==> src/rtl/ifq_pkg.sv <==
// ============================================================================
// Module : ifq_pkg
// Brief  : Shared types and constants for the instruction-fetch queue.
// Rev    : 1.0
// ============================================================================
`default_nettype none

package ifq_pkg;

    localparam int IFQ_AWIDTH = 32;
    localparam int IFQ_DWIDTH = 32;

    localparam logic [IFQ_DWIDTH-1:0] NOP = 32'h00000013;

    typedef struct packed {
        logic [IFQ_AWIDTH-1:0] pc;
        logic [IFQ_DWIDTH-1:0] insn;
    } ifq_entry_t;

endpackage

`default_nettype wire

==> src/rtl/ifq_fifo.sv <==
// ============================================================================
// Module : ifq_fifo
// Brief  : Circular-buffer FIFO of {pc, insn} entries with flush.
// Rev    : 1.0
// ============================================================================
`default_nettype none

module ifq_fifo
    import ifq_pkg::*;
#(
    parameter int DEPTH = 4
) (
    input  logic                       clk,
    input  logic                       rst,
    input  logic                       i_flush,
    input  logic                       i_push,
    input  ifq_entry_t                 i_entry,
    input  logic                       i_pop,
    output logic                       o_valid,
    output ifq_entry_t                 o_head,
    output logic [$clog2(DEPTH):0]     o_count
);

    localparam int c_PW = $clog2(DEPTH);
    localparam int c_CW = c_PW + 1;

    ifq_entry_t        r_mem [DEPTH];
    logic [c_PW-1:0]   r_wr_ptr;
    logic [c_PW-1:0]   r_rd_ptr;
    logic [c_CW-1:0]   r_count;

    logic              w_pop;
    logic              w_push;

    assign w_pop  = i_pop && (r_count != '0);
    // A push into a full queue is only accepted when a pop frees a slot this cycle.
    assign w_push = i_push && ((r_count != c_CW'(DEPTH)) || w_pop);

    always_ff @(posedge clk) begin
        if (w_push && !i_flush && !rst) begin
            r_mem[r_wr_ptr] <= i_entry;
        end
    end

    always_ff @(posedge clk) begin
        if (rst || i_flush) begin
            r_wr_ptr <= '0;
            r_rd_ptr <= '0;
            r_count  <= '0;
        end else begin
            if (w_push) begin
                r_wr_ptr <= r_wr_ptr + c_PW'(1);
            end
            if (w_pop) begin
                r_rd_ptr <= r_rd_ptr + c_PW'(1);
            end
            case ({w_push, w_pop})
                2'b10:   r_count <= r_count + c_CW'(1);
                2'b01:   r_count <= r_count - c_CW'(1);
                default: r_count <= r_count;
            endcase
        end
    end

    assign o_valid = (r_count != '0);
    assign o_head  = r_mem[r_rd_ptr];
    assign o_count = r_count;

endmodule

`default_nettype wire

==> src/rtl/ifetch_queue.sv <==
// ============================================================================
// Module : ifetch_queue
// Brief  : Instruction fetch unit with credit-based request issue, redirect
//          flush/drop handling and a decode-facing FIFO. Optional perf
//          counters are enabled with macro IFQ_PERF_EN.
// Rev    : 1.0
// ============================================================================
`default_nettype none

module ifetch_queue
    import ifq_pkg::*;
#(
    parameter int                AWIDTH   = 32,
    parameter int                DWIDTH   = 32,
    parameter logic [AWIDTH-1:0] BASEADDR = 32'h01000000,
    parameter int                DEPTH    = 4
) (
    input  logic                clk,
    input  logic                rst,
    output logic                imem_req_o,
    output logic [AWIDTH-1:0]   imem_addr_o,
    input  logic                imem_rvalid_i,
    input  logic [DWIDTH-1:0]   imem_insn_i,
    input  logic                redirect_i,
    input  logic [AWIDTH-1:0]   redirect_pc_i,
    output logic                valid_o,
    input  logic                ready_i,
    output logic [AWIDTH-1:0]   pc_o,
    output logic [DWIDTH-1:0]   insn_o,
    output logic [31:0]         perf_flush_cnt_o,
    output logic [31:0]         perf_starve_cnt_o
);

    localparam int c_CW = $clog2(DEPTH) + 1;

    logic [AWIDTH-1:0] r_fetch_pc;
    logic [AWIDTH-1:0] r_last_addr;
    logic [c_CW-1:0]   r_outstanding;
    logic [c_CW-1:0]   r_drop_cnt;

    logic [c_CW-1:0]   w_count;
    logic [c_CW:0]     w_inflight;
    logic              w_rsp;
    logic              w_push;
    logic              w_valid;
    ifq_entry_t        w_push_entry;
    ifq_entry_t        w_head;
    logic              w_unused;

    // Entries already queued plus reads in flight must leave room for every response.
    assign w_inflight = {1'b0, w_count} + {1'b0, r_outstanding};
    assign imem_req_o = (w_inflight < (c_CW+1)'(DEPTH)) && !redirect_i && !rst;
    assign imem_addr_o = r_fetch_pc;

    assign w_rsp  = imem_rvalid_i && !rst;
    assign w_push = w_rsp && !redirect_i && (r_drop_cnt == '0);

    assign w_push_entry.pc   = r_last_addr;
    assign w_push_entry.insn = imem_insn_i;

    always_ff @(posedge clk) begin
        if (rst) begin
            r_fetch_pc    <= BASEADDR;
            r_last_addr   <= '0;
            r_outstanding <= '0;
            r_drop_cnt    <= '0;
        end else if (redirect_i) begin
            r_fetch_pc    <= {redirect_pc_i[AWIDTH-1:2], 2'b00};
            r_outstanding <= r_outstanding - c_CW'(w_rsp);
            r_drop_cnt    <= r_outstanding - c_CW'(w_rsp);
        end else begin
            if (imem_req_o) begin
                r_fetch_pc  <= r_fetch_pc + AWIDTH'(4);
                r_last_addr <= r_fetch_pc;
            end
            r_outstanding <= r_outstanding + c_CW'(imem_req_o) - c_CW'(w_rsp);
            if (w_rsp && (r_drop_cnt != '0)) begin
                r_drop_cnt <= r_drop_cnt - c_CW'(1);
            end
        end
    end

    ifq_fifo #(
        .DEPTH   (DEPTH)
    ) u_fifo (
        .clk     (clk),
        .rst     (rst),
        .i_flush (redirect_i),
        .i_push  (w_push),
        .i_entry (w_push_entry),
        .i_pop   (ready_i),
        .o_valid (w_valid),
        .o_head  (w_head),
        .o_count (w_count)
    );

    assign valid_o = w_valid;
    assign pc_o    = w_valid ? w_head.pc   : '0;
    assign insn_o  = w_valid ? w_head.insn : '0;

`ifdef IFQ_PERF_EN
    logic [31:0] r_flush_cnt;
    logic [31:0] r_starve_cnt;

    always_ff @(posedge clk) begin
        if (rst) begin
            r_flush_cnt  <= '0;
            r_starve_cnt <= '0;
        end else begin
            if (redirect_i && (r_flush_cnt != 32'hFFFFFFFF)) begin
                r_flush_cnt <= r_flush_cnt + 32'd1;
            end
            if (!w_valid && ready_i && (r_starve_cnt != 32'hFFFFFFFF)) begin
                r_starve_cnt <= r_starve_cnt + 32'd1;
            end
        end
    end

    assign perf_flush_cnt_o  = r_flush_cnt;
    assign perf_starve_cnt_o = r_starve_cnt;
`else
    assign perf_flush_cnt_o  = 32'd0;
    assign perf_starve_cnt_o = 32'd0;
`endif

    // Redirect targets are word-aligned, so the low address bits never matter.
    assign w_unused = ^redirect_pc_i[1:0];

endmodule

`default_nettype wire

==> config.mk <==
export PLATFORM = ihp-sg13g2
export DESIGN_NAME = ifetch_queue
export DESIGN_NICKNAME = d
export VERILOG_FILES = /design/src/rtl/ifq_pkg.sv /design/src/rtl/ifq_fifo.sv /design/src/rtl/ifetch_queue.sv
export SDC_FILE = /design/constraint.sdc
export NUM_CORES = 1
export LEC_CHECK = 0
export BUFFER_PORTS_ARGS = -buffer_cell sg13g2_buf_2
export CORE_UTILIZATION = 30
export CTS_CLUSTER_DIAMETER = 60
export DETAILED_ROUTE_END_ITERATION = 8
export GPL_ROUTABILITY_DRIVEN = 1
export SLEW_MARGIN = 20
export SYNTH_ARGS = -nofsm -noshare
export SYNTH_HDL_FRONTEND = slang
export SYNTH_SLANG_ARGS = --single-unit
==> constraint.sdc <==
create_clock -name clk -period 1.5 [get_ports clk]
set_input_delay 0.15 -clock clk [delete_from_list [all_inputs] [get_ports clk]]
set_output_delay 0.15 -clock clk [all_outputs]
set_load 0.05 [all_outputs]
# After elaboration in Yosys (flattened, before gate mapping)
# Memories as Yosys holds them, arrays and structs flattened. A register that Yosys moved wholly into a read port is not among the register bits.
# Index checks and enable logic that the tools add are counted.
op_classes:
  n_addsub: 10
  multipliers: 0
  n_div: 0
  magnitude_cmp: 1
  n_eq_ne: 3
  n_shift: 0
  n_mux: 12
  bitwise_logic: 1
  reduce_logical: 22
op_table:
  columns: ["op", "n"]
  rows:
  - ["32-bit two-way mux", 4]
  - ["32-bit by 3-bit adder with 32-bit output, second input constant", 1]
  - ["1-bit logical AND", 10]
  - ["3-bit two-way mux", 3]
  - ["3-bit case mux with 2 select lines", 1]
  - ["2-bit nonzero test", 3]
  - ["3-bit nonzero test", 2]
  - ["3-bit by 1-bit subtractor with 3-bit output", 2]
  - ["3-bit by 1-bit subtractor with 3-bit output, second input constant", 2]
  - ["2-bit by 1-bit adder with 2-bit output, second input constant", 2]
  - ["3-bit by 3-bit adder with 4-bit output", 1]
  - ["4-bit by 3-bit less-than comparator with 1-bit output, second input constant", 1]
  - ["2-bit two-way mux", 2]
  - ["3-bit by 1-bit adder with 3-bit output", 1]
  - ["3-bit by 1-bit adder with 3-bit output, second input constant", 1]
  - ["3-bit zero test", 1]
  - ["3-bit inequality test, second input constant", 1]
  - ["2-bit by 1-bit equality test with 1-bit output, second input constant", 1]
  - ["2-bit equality test, second input constant", 1]
  - ["1-bit zero test", 2]
  - ["1-bit logical OR", 2]
  - ["1-bit two-way mux", 2]
  - ["2-bit AND reduction", 1]
  - ["2-bit OR reduction", 1]
  - ["1-bit NOT", 1]
totals:
  regBits: 77
  latch_bits: 0
  ramBits: 256
  rom_bits: 0
  output_inout_bits: 162
  memories: 1
mem_list:
  columns: ["name", "depth", "width", "read_ports", "rd_clocked_by_memory_dff", "wr", "line_no", "text"]
  rows:
  - ["u_fifo.r_mem", 4, 64, 1, 1, 1, "ifq_fifo.sv:27", "ifq_entry_t r_mem [DEPTH];"]

# Logic depth before layout (Yosys ltp)
# Gate-level depths: netlist of run 1.
depth:
  depth_word: 9
  mapped_depth: 10
  ltp_nobuf: 6

# Cells and area by module
# From an unflattened synthesis of run 1, not the netlist that was laid out.
unflattened:
  hier_cells: 1258
  hier_area_um2: 29354.7
modules_own_cells:
  columns: ["mod", "n_inst", "cells_each", "area_each_um2", "seq_area_each_um2"]
  rows:
  - ["ifq_fifo", 1, 680, 21408.1, 12982.0]
  - ["ifetch_queue", 1, 578, 7946.7, 3233.3]

# Worst setup path after synthesis of run 1
# No wires, ideal clock.
synth_path:
  kind: "reg-to-reg"
  from: "register r_fetch_pc[10], in the netlist imem_addr_o[10]"
  to: "register r_fetch_pc[20], in the netlist imem_addr_o[20]"
  setup_time_ps: 125
  t_arrival_ps: 1430
  t_required_ps: 1375
  setup_slack_ps: -54
  stages_incl_launch_ff: 10
  period_less_slack_ps: 1554
  cell_sequence: "dfrbpq_1 buf_8 and4_1 buf_8 nand4_1 nor4_2 and2_1 buf_8 a22oi_1 a21oi_2"
synth_between:
  elab_chain_len: 3
synth_lines:
  columns: ["item", "line_no", "text"]
  rows:
  - ["start: declaration", "ifetch_queue.sv:36", "logic [AWIDTH-1:0] r_fetch_pc;"]
  - ["start signal: assignment", "ifetch_queue.sv:68", "r_fetch_pc <= {redirect_pc_i[AWIDTH-1:2], 2'b00};"]
  - ["start signal: assignment", "ifetch_queue.sv:73", "r_fetch_pc <= r_fetch_pc + AWIDTH'(4);"]
  - ["32-bit by 3-bit adder with 32-bit output", "ifetch_queue.sv:73", null]
  - ["32-bit two-way mux", "ifetch_queue.sv:72", "if (imem_req_o) begin"]
  - ["32-bit two-way mux", "ifetch_queue.sv:67", "end else if (redirect_i) begin"]
# No other way between the ends. The select of a mux whose other input is x is not followed.
# A chain may end at the register's enable or synchronous reset.

# Final worst setup path of run 1
layout_path:
  from: "register r_drop_cnt[0]"
  to: "memory u_fifo.r_mem[3][27] (netlist bit)"
layout_between:
  elab_chain_len: 7
layout_lines:
  columns: ["item", "line_no", "text"]
  rows:
  - ["start: declaration", "ifetch_queue.sv:39", "logic [c_CW-1:0] r_drop_cnt;"]
  - ["start signal: assignment", "ifetch_queue.sv:70", "r_drop_cnt <= r_outstanding - c_CW'(w_rsp);"]
  - ["start signal: assignment", "ifetch_queue.sv:78", "r_drop_cnt <= r_drop_cnt - c_CW'(1);"]
  - ["3-bit zero test", "ifetch_queue.sv:56", "assign w_push = w_rsp && !redirect_i && (r_drop_cnt == '0);"]
  - ["1-bit logical AND", "ifetch_queue.sv:56", null]
  - ["1-bit logical AND", "ifq_fifo.sv:37", "assign w_push = i_push && ((r_count != c_CW'(DEPTH)) || w_pop);"]
  - ["1-bit logical AND (2 in a row)", "ifq_fifo.sv:40", "if (w_push && !i_flush && !rst) begin"]
  - ["1-bit two-way mux", "ifq_fifo.sv:40", null]
  - ["1-bit two-way mux (implied by the code)", "ifq_fifo.sv:41", "r_mem[r_wr_ptr] <= i_entry;"]
  - ["end: declaration", "ifq_fifo.sv:27", null]
# No other way between the ends.

==> run metrics, run 1 <==
pin count of the biggest net entering global routing 9; first-pass GRT wire length 85000 um; headroom to the max-slew limit 88.1%; critical path class flop to flop; total number of clock tree sinks 323; # hold bufs at CTS 0; Critical Path AT 1.58 ns; cell area after technology mapping 0.0286 mm^2; Achievable Freq 0.703 GHz; number of routed nets with antenna violations 0; clock tree from TritonCTS built; top post-synthesis cells by area dfrbpq_1 55%, mux2_1 16%, mux4_1 8.3%; flip-flop and latch count after synthesis 323; worst-margin pin slew 0.299 ns; area share of the leading cell type in the synthesized netlist 55.3%; cell type with the highest aggregate area in the netlist dfrbpq_1; Starting DRT DRC Count 470; Inserted Clock Buffers 57; Avg Inst Size Synth 23.2 um^2; count of input and output buffers 160; Initial Util 30.3%; average vias per placed instance 5.46; total of max-cap violations 0; commonest cells after routing, fill and taps aside 323 x tiehi, 311 x dfrbpq_1, 252 x mux2_1; slowest stage cell, crit path dfrbpq_1; io pins 231; Root Driver buf_16; via count of the routed design 10255; Antenna Diode Count 0; RSZ-0062 raised after global routing true; slack of the critical path 0.0777 ns; total instance count after detailed placement 1785; kind of start point of the critical path flop; area added between synthesis and finish 27.6%; number of max-slew violations in the final report 0; number of distinct standard cells referenced by the synthesized netlist 38; worst clock skew 0.00533 ns; crit end category flop; horizontal die dimension 344 um; total leakage power 3.86 uW; post-detailed-route DRC marker count 0; post-synthesis cell count 1234; fin cells 1878; Setup-failing EPs final 0; crit-path cells nand2b_1 > nor4_2 > buf_2 > buf_1 > nand4_1 > buf_4 > buf_2 > mux2_1; Skew-Pair Late Insertion Delay 0.28 ns; worst min-delay path category primary input to flop; Seq/Total Area, Yosys 55.3%; critical path's most frequent cell buf_2; vertical die dimension 344 um; setup slack at placement -0.0274 ns; leading cell type in the layout, fill and taps excluded tiehi; outcome complete, no violations; sum of routed wire length over all layers 56900 um; number of max-fanout violations in the final report 0; final HPWL from detailed placement 43900 um; number of antenna violations at the first check in global routing 0; Fill cells 5714; slowest stage delay, CP 0.19 ns; number of core rows 81; maximum fanout encountered on the critical timing path 7; die footprint 0.118 mm^2; Clk pin slew, worst setup/hold paths 0.02 ns; via count of the first global-routing pass 11447; power density relative to cell area 636 mW/mm^2; total grt overflow 0; Hold Violations, Final 0; post-layout utilization of the core 38.7%; # H-tree levels 3; drt wl/cell 30.3 um; core footprint 0.0944 mm^2; Required @ worst endpoint 1.66 ns; Initial DRT Pass Iterations 4; clock tree buffer depth 3; fraction of the cycle the final worst path needs 94.8%; peak supply drop 8.00 mV; Period minus WS final 1.42 ns; global placement routability congestion 0.542; tap cell instance count 0; synth warn 1; share of cells above drive strength 1 18.4%; Final #Nets 1928; global-route total usage across every layer 6.20%; sum of internal, switching and leakage power 23200 uW
==> registers in the layout, indices dropped and copies added (netlist names), named ones only <==
signal,cells
r_outstanding,3
imem_addr_o,30
u_fifo.r_mem,248
r_drop_cnt,3
u_fifo.o_count,3
r_last_addr,30
u_fifo.r_rd_ptr,2
u_fifo.r_wr_ptr,2
==> synth_stat cells (all sizes together) <==
cell and n:
a21o 2, and4 3, a21oi 66, or2 6
or4 1, and2 69, mux4 62, nor4 7
tielo 1, a221oi 6, nand2 81, or3 2
nand3b 8, xnor2 5, nor3 14, nor2b 14
nor2 40, mux2 252, and3 4, nand2b 12
o21ai 26, dfrbpq 323, inv 13, buf 170
nand4 9, tiehi 1, xor2 8, nand3 11
a22oi 18
==> layer usage <==
metal	vias to the layer above	wire, um	global-route usage [%]
Metal2	4654	30100	14.8
Metal1	5515	-	-
Metal3	84	26000	10.4
Metal5	-	55	0
Metal4	2	705	0.0107
==> cell type report <==
cell class,count,area (um^2),share of cell area [%]
Clock inverter,12,83.5,0.229
Timing Repair Buffer,347,4000,10.9
Inverter,13,72.6,0.199
Sequential cell,323,15800,43.4
Clock buffer,66,2910,7.96
Multi-Input combinational cell,726,10800,29.5
Tie cell,391,2840,7.77
==> path summary, 6_finish.rpt <==
path	from	to	slack (ns)	depth (start not counted)
setup reg to reg	r_drop_cnt[0]	u_fifo.r_mem[3][27]	0.08	8
setup / recovery	r_drop_cnt[0]	u_fifo.r_mem[3][27]	0.08	8
hold reg to reg	u_fifo.r_mem[0][34]	u_fifo.r_mem[0][34]	0.31	1
hold / removal	redirect_pc_i[12]	imem_addr_o[12]	0.06	3
==> metrics by stage <==
step,instance area [um^2],setup TNS [ns],hold WS (ns)
2_1_floorplan,31400,0,0.259
3_5_place_dp,33100,-0.181,0.309
4_1_cts,36200,0,0.00732
6_report,36500,0,0.0586
3_3_place_gp,33100,-1.22,0.308
5_1_grt,36500,-0.0271,0.0129
==> cells by family after synthesis <==
kind of cell	after synthesis	synth area share (%)
other cells	2	0.0507
buf+inv	183	7.10
flops	323	55.3
simple gates	281	8.60
compound gates	118	4.05
xor+xnor	13	0.659
mux	314	24.2
==> power by group <==
group	switching [uW]	total, uW	internal [uW]
logic	822	1570	752
clock network	2830	9070	6230
registers	206	12600	12400
total	3860	23200	19300
==> critical path: cells and delay by family, from the launching register on <==
| family | cells | cell delay [ns] |
|---|---|---|
| simple gates | 3 | 0.43 |
| buf+inv | 4 | 0.53 |
| mux | 1 | 0.16 |
| flops | 1 | 0.19 |
==> repair_timing <==
| action | in CTS | in global routing |
|---|---|---|
| pin swaps | 2 | 8 |
| cloned | 0 | 0 |
| setup buffers | 8 | 9 |
| setup endpoints to repair | 55 | 104 |
| gates resized for setup | 19 | 45 |
(Power assumes the default switching activity.)
==> run 2, diff against run 1 <==
CORE_UTILIZATION = 35   (was 30)
==> run 2 against run 1 <==
- sequential power about the same
- routed wire length decreased by 5.0%
- non-clock buffer count decreased by 16
- combinational power about the same
- die area decreased by 13%
- clock power decreased by 6.4%
- count of clock-buffer cells in the layout decreased by 6
- cell area decreased by 0.82%
- total power decreased by 2.6%
- utilization increased by 6.0 points
- via count decreased by 1.6%
- sequential cell count unchanged
==> run metrics, run 2 (same netlist as run 1, synthesis figures left out) <==
Metal3 wire len 25400 um (was 26000 um); count of cells along the worst register-to-register path 6 (was 8); WL Metal2 28300 um (was 30100 um); clock tree from TritonCTS built (unchanged); io pins 231 (unchanged); # hold bufs at CTS 0 (unchanged); number of routed nets with antenna violations 0 (unchanged); share of cells above drive strength 1 18.0% (was 18.4%); Initial DRT Pass Iterations 4 (unchanged); Metal4 Routed Length 405 um (was 705 um); max FFs per register 248 (unchanged); Root Driver buf_16 (unchanged); Critical Path AT 1.56 ns (was 1.58 ns); Clk network pwr share 37.5% (was 39.1%); crit end category flop (unchanged); leading cell type in the layout, fill and taps excluded tiehi (unchanged); dpl cell area 0.0330 mm^2 (was 0.0331 mm^2); worst clock skew 0.00551 ns (was 0.00533 ns); flop-to-flop setup slack 0.09 ns (was 0.08 ns); total number of clock tree sinks 323 (unchanged); area added between synthesis and finish 26.6% (was 27.6%); tap cell instance count 0 (unchanged); via count of the routed design 10095 (was 10255); number of max-fanout violations in the final report 0 (unchanged); global-route total usage across every layer 6.84% (was 6.20%); Period minus WS final 1.41 ns (was 1.42 ns); total internal power 18900 uW (was 19300 uW); Setup Total Neg Slack 0 ns (unchanged); global placement routability congestion 0.533 (was 0.542); switching share of total power 16.6% (about the same); Clk pin slew, worst setup/hold paths 0.02 ns (about the same); number of buffers and inverters on the critical path 0 (was 4); slowest stage cell, crit path and4_1 (was dfrbpq_1); Achievable Freq 0.708 GHz (was 0.703 GHz); Setup-failing EPs final 0 (unchanged); worst min-delay path category primary input to flop (unchanged); Hold Violations, Final 0 (unchanged); slowest stage delay, CP 0.24 ns (was 0.19 ns); core footprint 0.0810 mm^2 (was 0.0944 mm^2); switching power 3740 uW (was 3860 uW); Antenna Diode Count 0 (unchanged); clock tree buffer depth 3 (unchanged); Final #Nets 1909 (was 1928); via count of the first global-routing pass 11343 (was 11447); die footprint 0.103 mm^2 (was 0.118 mm^2); Worst Setup SP imem_addr_o[11] (was r_drop_cnt[0]); startpoint of the worst register-to-register path imem_addr_o[11] (was r_drop_cnt[0]); drt wl/cell 29.1 um (was 30.3 um); post-detailed-route DRC marker count 0 (unchanged); peak supply drop 9.09 mV (was 8.00 mV); power density relative to cell area 624 mW/mm^2 (was 636 mW/mm^2); # H-tree levels 3 (unchanged); Reg with most FFs u_fifo.r_mem (unchanged); Initial Util 35.3% (was 30.3%); number of max-slew violations in the final report 0 (unchanged); commonest cells after routing, fill and taps aside 323 x tiehi, 316 x dfrbpq_1, 252 x mux2_1 (was 323 x tiehi, 311 x dfrbpq_1, 252 x mux2_1); pin count of the biggest net entering global routing 9 (unchanged); cell class contributing the biggest share of worst-path delay simple AND/OR/NAND/NOR gates (was buffers and inverters); crit-path cells and4_1 > nand4_1 > nor4_2 > and2_1 > a22oi_1 > a21oi_2 (was nand2b_1 > nor4_2 > buf_2 > buf_1 > nand4_1 > buf_4 > buf_2 > mux2_1); Inserted Clock Buffers 54 (was 57); area of all placed cells without fillers 0.0362 mm^2 (was 0.0365 mm^2); first-pass GRT wire length 82500 um (was 85000 um); Critical Path End imem_addr_o[18] (was u_fifo.r_mem[3][27]); average vias per placed instance 5.44 (was 5.46); outcome complete, no violations (unchanged); count of input and output buffers 160 (unchanged); total grt overflow 0 (unchanged); total leakage power 3.05 uW (was 3.86 uW); kind of start point of the critical path flop (unchanged); Starting DRT DRC Count 395 (was 470); number of core rows 75 (was 81); maximum fanout encountered on the critical timing path 5 (was 7); count of cell instances traversed by the critical path 6 (was 8); Skew-Pair Late Insertion Delay 0.28 ns (about the same); horizontal die dimension 321 um (was 344 um); headroom to the max-slew limit 89.9% (was 88.1%); number of antenna violations at the first check in global routing 0 (unchanged); Seq pwr share 55.6% (was 54.1%); sum of routed wire length over all layers 54100 um (was 56900 um); total of max-cap violations 0 (unchanged); end of the worst register-to-register path imem_addr_o[18] (was u_fifo.r_mem[3][27]); vertical die dimension 321 um (was 344 um); critical path class flop to flop (unchanged); worst-margin pin slew 0.254 ns (was 0.299 ns); final HPWL from detailed placement 40900 um (was 43900 um); fraction of the cycle the final worst path needs 94.1% (was 94.8%); Required @ worst endpoint 1.65 ns (was 1.66 ns); logic gate share of total power 6.9% (was 6.8%)
==> run 2: cell type report <==
cell class                 instances  area (um^2)
sequential                       323        15800
clock inverter                    13         92.5
multi-input combinational        726        10800
inverter                          13         70.8
fill                            4645        44800
clock buffer                      60         2680
timing repair buffer             331         3920
tie                              391         2840
==> run 2: power by group through the flow <==
| stage | sequential, uW | clock (uW) | combinational (uW) |
|---|---|---|---|
| 3_5_place_dp | 12700 | 0 | 1520 |
| 6_report | 12600 | 8490 | 1560 |
| 4_1_cts | 12600 | 8620 | 1540 |
| 5_1_grt | 12600 | 8960 | 1700 |
| 3_3_place_gp | 12600 | 0 | 1500 |
| 2_1_floorplan | 12700 | 0 | 1160 |
==> run 2: worst min-delay path: stages <==
cell and delay (ns):
buf_2 0.06, nand2_1 0.04, o21ai_1 0.05
==> run 2: through the flow <==
stage                     instances  util, %  total power [uW]  setup slack [ns]  hold WS [ns]
after floorplan                1623        -             13800           0.00106         0.259
after global placement         1778     40.7             14100           -0.0558         0.308
after detailed placement       1778     40.7             14200           -0.0696         0.309
after CTS                      1852     44.3             22700           0.00344        0.0245
after global routing           1857     44.7             23300           -0.0285        0.0290
final                          1857     44.7             22600            0.0885        0.0611
==> run 2: worst min path at each step <==
| stage | from | to | slack [ns] | cells past startpoint |
|---|---|---|---|---|
| global placement | u_fifo.r_mem[1][10] | u_fifo.r_mem[1][10] | 0.31 | 1 |
| floorplan | redirect_pc_i[26] | imem_addr_o[26] | 0.26 | 2 |
| global route | redirect_pc_i[30] | imem_addr_o[30] | 0.03 | 3 |
| CTS | redirect_pc_i[30] | imem_addr_o[30] | 0.02 | 3 |
| detailed placement | u_fifo.r_mem[0][31] | u_fifo.r_mem[0][31] | 0.31 | 1 |
| finish | redirect_pc_i[30] | imem_addr_o[30] | 0.06 | 3 |
==> run 2: per-layer routing <==
metal   track usage [%]  share of wire [%]  up-vias
Metal1                -                  -     5481
Metal4                0               0.75        0
Metal3             11.5                 47       69
Metal5                0                  0        -
Metal2             16.2                 52     4545
==> run 2: repair_timing <==
item | CTS | global route
gates cloned | 0 | 0
pin swaps | 1 | 3
endpoints found under the setup margin | 61 | 78
setup buffers | 1 | 5
gates resized for setup | 24 | 48
==> run 3, diff against run 2 <==
CORE_ASPECT_RATIO = 1.2   (was unset)
REMOVE_ABC_BUFFERS = 1   (was unset)
==> run 3 against run 2 <==
- cell area fell by 0.70%
- cell count is essentially flat
- routed wire length rose by 0.92%
- die area barely moved
- worst hold slack lost 0.0033 ns
==> run metrics, run 3 (same netlist as run 1, synthesis figures left out) <==
peak supply drop 20.6 mV (was 9.09 mV); commonest cells after routing, fill and taps aside 323 x tiehi, 319 x dfrbpq_1, 252 x mux2_1 (was 323 x tiehi, 316 x dfrbpq_1, 252 x mux2_1); clock tree buffer depth 3 (unchanged); end of the worst register-to-register path u_fifo.r_mem[0][28] (was imem_addr_o[18]); count of cells along the worst register-to-register path 8 (was 6); worst clock skew 0.00670 ns (was 0.00551 ns); total leakage power 3.05 uW (about the same); Required @ worst endpoint 1.65 ns (about the same); number of max-fanout violations in the final report 0 (unchanged); # hold bufs at CTS 0 (unchanged); cell class contributing the biggest share of worst-path delay simple AND/OR/NAND/NOR gates (unchanged); Antenna Diode Count 0 (unchanged); WL Metal2 27500 um (was 28300 um); Clk pin slew, worst setup/hold paths 0.02 ns (about the same); worst-margin pin slew 0.230 ns (was 0.254 ns); total instance count after detailed placement 1780 (was 1778); global placement routability congestion 0.581 (was 0.533); number of buffers and inverters on the critical path 3 (was 0); sum of routed wire length over all layers 54600 um (was 54100 um); number of max-slew violations in the final report 0 (unchanged); fin cells 1858 (was 1857); clock tree from TritonCTS built (unchanged); # H-tree levels 3 (unchanged); final HPWL from detailed placement 42900 um (was 40900 um); leading cell type in the layout, fill and taps excluded tiehi (unchanged); kind of start point of the critical path flop (unchanged); Period minus WS final 1.41 ns (about the same); area added between synthesis and finish 25.7% (was 26.6%); Hold Crit Depth 3 (unchanged); post-detailed-route DRC marker count 0 (unchanged); Initial DRT Pass Iterations 4 (unchanged); slowest stage delay, CP 0.19 ns (was 0.24 ns); RSZ-0062 raised after global routing true; Setup-failing EPs final 0 (unchanged); fraction of the cycle the final worst path needs 93.8% (was 94.1%); core footprint 0.0808 mm^2 (was 0.0810 mm^2); pin count of the biggest net entering global routing 9 (unchanged); Hold Violations, Final 0 (unchanged); number of routed nets with antenna violations 0 (unchanged); total grt overflow 0 (unchanged); number of antenna violations at the first check in global routing 0 (unchanged); Inserted Clock Buffers 51 (was 54); power density relative to cell area 623 mW/mm^2 (was 624 mW/mm^2); Initial Util 35.4% (was 35.3%); sum of internal, switching and leakage power 22400 uW (was 22600 uW); share of cells above drive strength 1 17.9% (was 18.0%); average vias per placed instance 5.46 (was 5.44); tap cell instance count 0 (unchanged); total of max-cap violations 0 (unchanged); outcome complete, no violations (unchanged); die footprint 0.103 mm^2 (about the same); Skew-Pair Late Insertion Delay 0.27 ns (was 0.28 ns); vertical die dimension 348 um (was 321 um); worst hold endpoint imem_addr_o[26] (was imem_addr_o[30]); Root Driver buf_16 (unchanged); Achievable Freq 0.711 GHz (was 0.708 GHz); Final #Nets 1915 (was 1909); launch instance of the worst min-delay path redirect_pc_i[26] (was redirect_pc_i[30]); slowest stage cell, crit path dfrbpq_1 (was and4_1); Fill cells 4611 (was 4645); global-route total usage across every layer 6.92% (was 6.84%); drt wl/cell 29.4 um (was 29.1 um); Critical Path AT 1.56 ns (about the same); horizontal die dimension 296 um (was 321 um); total number of clock tree sinks 323 (unchanged); maximum fanout encountered on the critical timing path 6 (was 5); first-pass GRT wire length 83900 um (was 82500 um); via count of the routed design 10138 (was 10095); crit-path cells nand2b_2 > nor4_2 > buf_2 > nand3b_1 > nor2_1 > buf_4 > buf_1 > mux2_1 (was and4_1 > nand4_1 > nor4_2 > and2_1 > a22oi_1 > a21oi_2); startpoint of the worst register-to-register path r_drop_cnt[0] (was imem_addr_o[11]); Metal4 Routed Length 936 um (was 405 um); Starting DRT DRC Count 399 (was 395); via count of the first global-routing pass 11508 (was 11343); flop-to-flop setup slack 0.09 ns (about the same); number of core rows 82 (was 75); headroom to the max-slew limit 90.8% (was 89.9%); Reg with most FFs u_fifo.r_mem (unchanged); crit end category flop (unchanged); max FFs per register 248 (unchanged); count of input and output buffers 160 (unchanged); Metal3 wire len 26100 um (was 25400 um); io pins 231 (unchanged); worst min-delay path category primary input to flop (unchanged); critical path class flop to flop (unchanged)
==> run 3: cell count changes in the layout (fill, tap and decap cells not counted), moves of 4 or more <==
cell and change:
buf_16 -7, buf_2 +8, buf_4 +11, buf_8 -4, inv_2 -4
==> run 3: power breakdown <==
part,internal [uW],switching (uW)
Combinational,737,811
Clock,5630,2670
Sequential,12400,204
==> run 3: what timing repair did <==
item | 4_1_cts | 5_1_grt
gates resized for setup | 40 | 40
pin swaps | 5 | 9
setup endpoints to repair | 68 | 213
setup buffers | 5 | 8
==> run 3: worst max-delay path by stage <==
stage / start / end / slack (ns) / cells after the start
global placement: rst / u_fifo.r_mem[2][4] / -0.03 / 10
global route: r_drop_cnt[0] / u_fifo.r_mem[0][34] / -0.02 / 8
CTS: flop / insn_o[26] / -0.02 / 5
detailed placement: rst / u_fifo.r_mem[3][38] / -0.07 / 7
finish: r_drop_cnt[0] / u_fifo.r_mem[0][28] / 0.09 / 8
floorplan: rst / u_fifo.r_mem[3][0] / -2.34 / 4
==> run 3: per-stage QoR <==
stage | hold slack (ns) | setup WS (ns) | cell area, um^2 | utilization [%] | TNS [ns]
2_1_floorplan | 0.200 | -2.34 | 29500 | - | -550.89
3_3_place_gp | 0.308 | -0.0349 | 32700 | 40.5 | -1.29
3_5_place_dp | 0.310 | -0.0686 | 32700 | 40.5 | -2.76
4_1_cts | 0.0152 | -0.0198 | 35700 | 44.2 | -0.0659
5_1_grt | 0.0184 | -0.0194 | 36000 | 44.5 | -0.154
6_report | 0.0579 | 0.0926 | 36000 | 44.5 | 0
==> run 3: cell type report <==
type	count	area (um^2)	area share [%]
tie cells	391	2840	7.89
clock inverters	6	34.5	0.0959
repair buffers	340	3780	10.5
inverters	13	72.6	0.202
clock buffers	59	2630	7.32
multi-input cells	726	10800	30.0
flip-flops and latches	323	15800	44.0
==> run 3: worst reg2reg max path, stage by stage, from the launching register on <==
cell and delay (ns):
dfrbpq_1 0.19, nand2b_2 0.13, nor4_2 0.12, buf_2 0.13, nand3b_1 0.11, nor2_1 0.11, buf_4 0.17, buf_1 0.15
mux2_1 0.18
==> run 3: per-layer routing <==
metal / track usage, % / vias up / share of wire, %
Metal5: 0 / - / 0.038
Metal4: 0.0207 / 2 / 1.7
Metal3: 11.9 / 123 / 48
Metal2: 16.2 / 4545 / 50
Metal1: - / 5468 / -
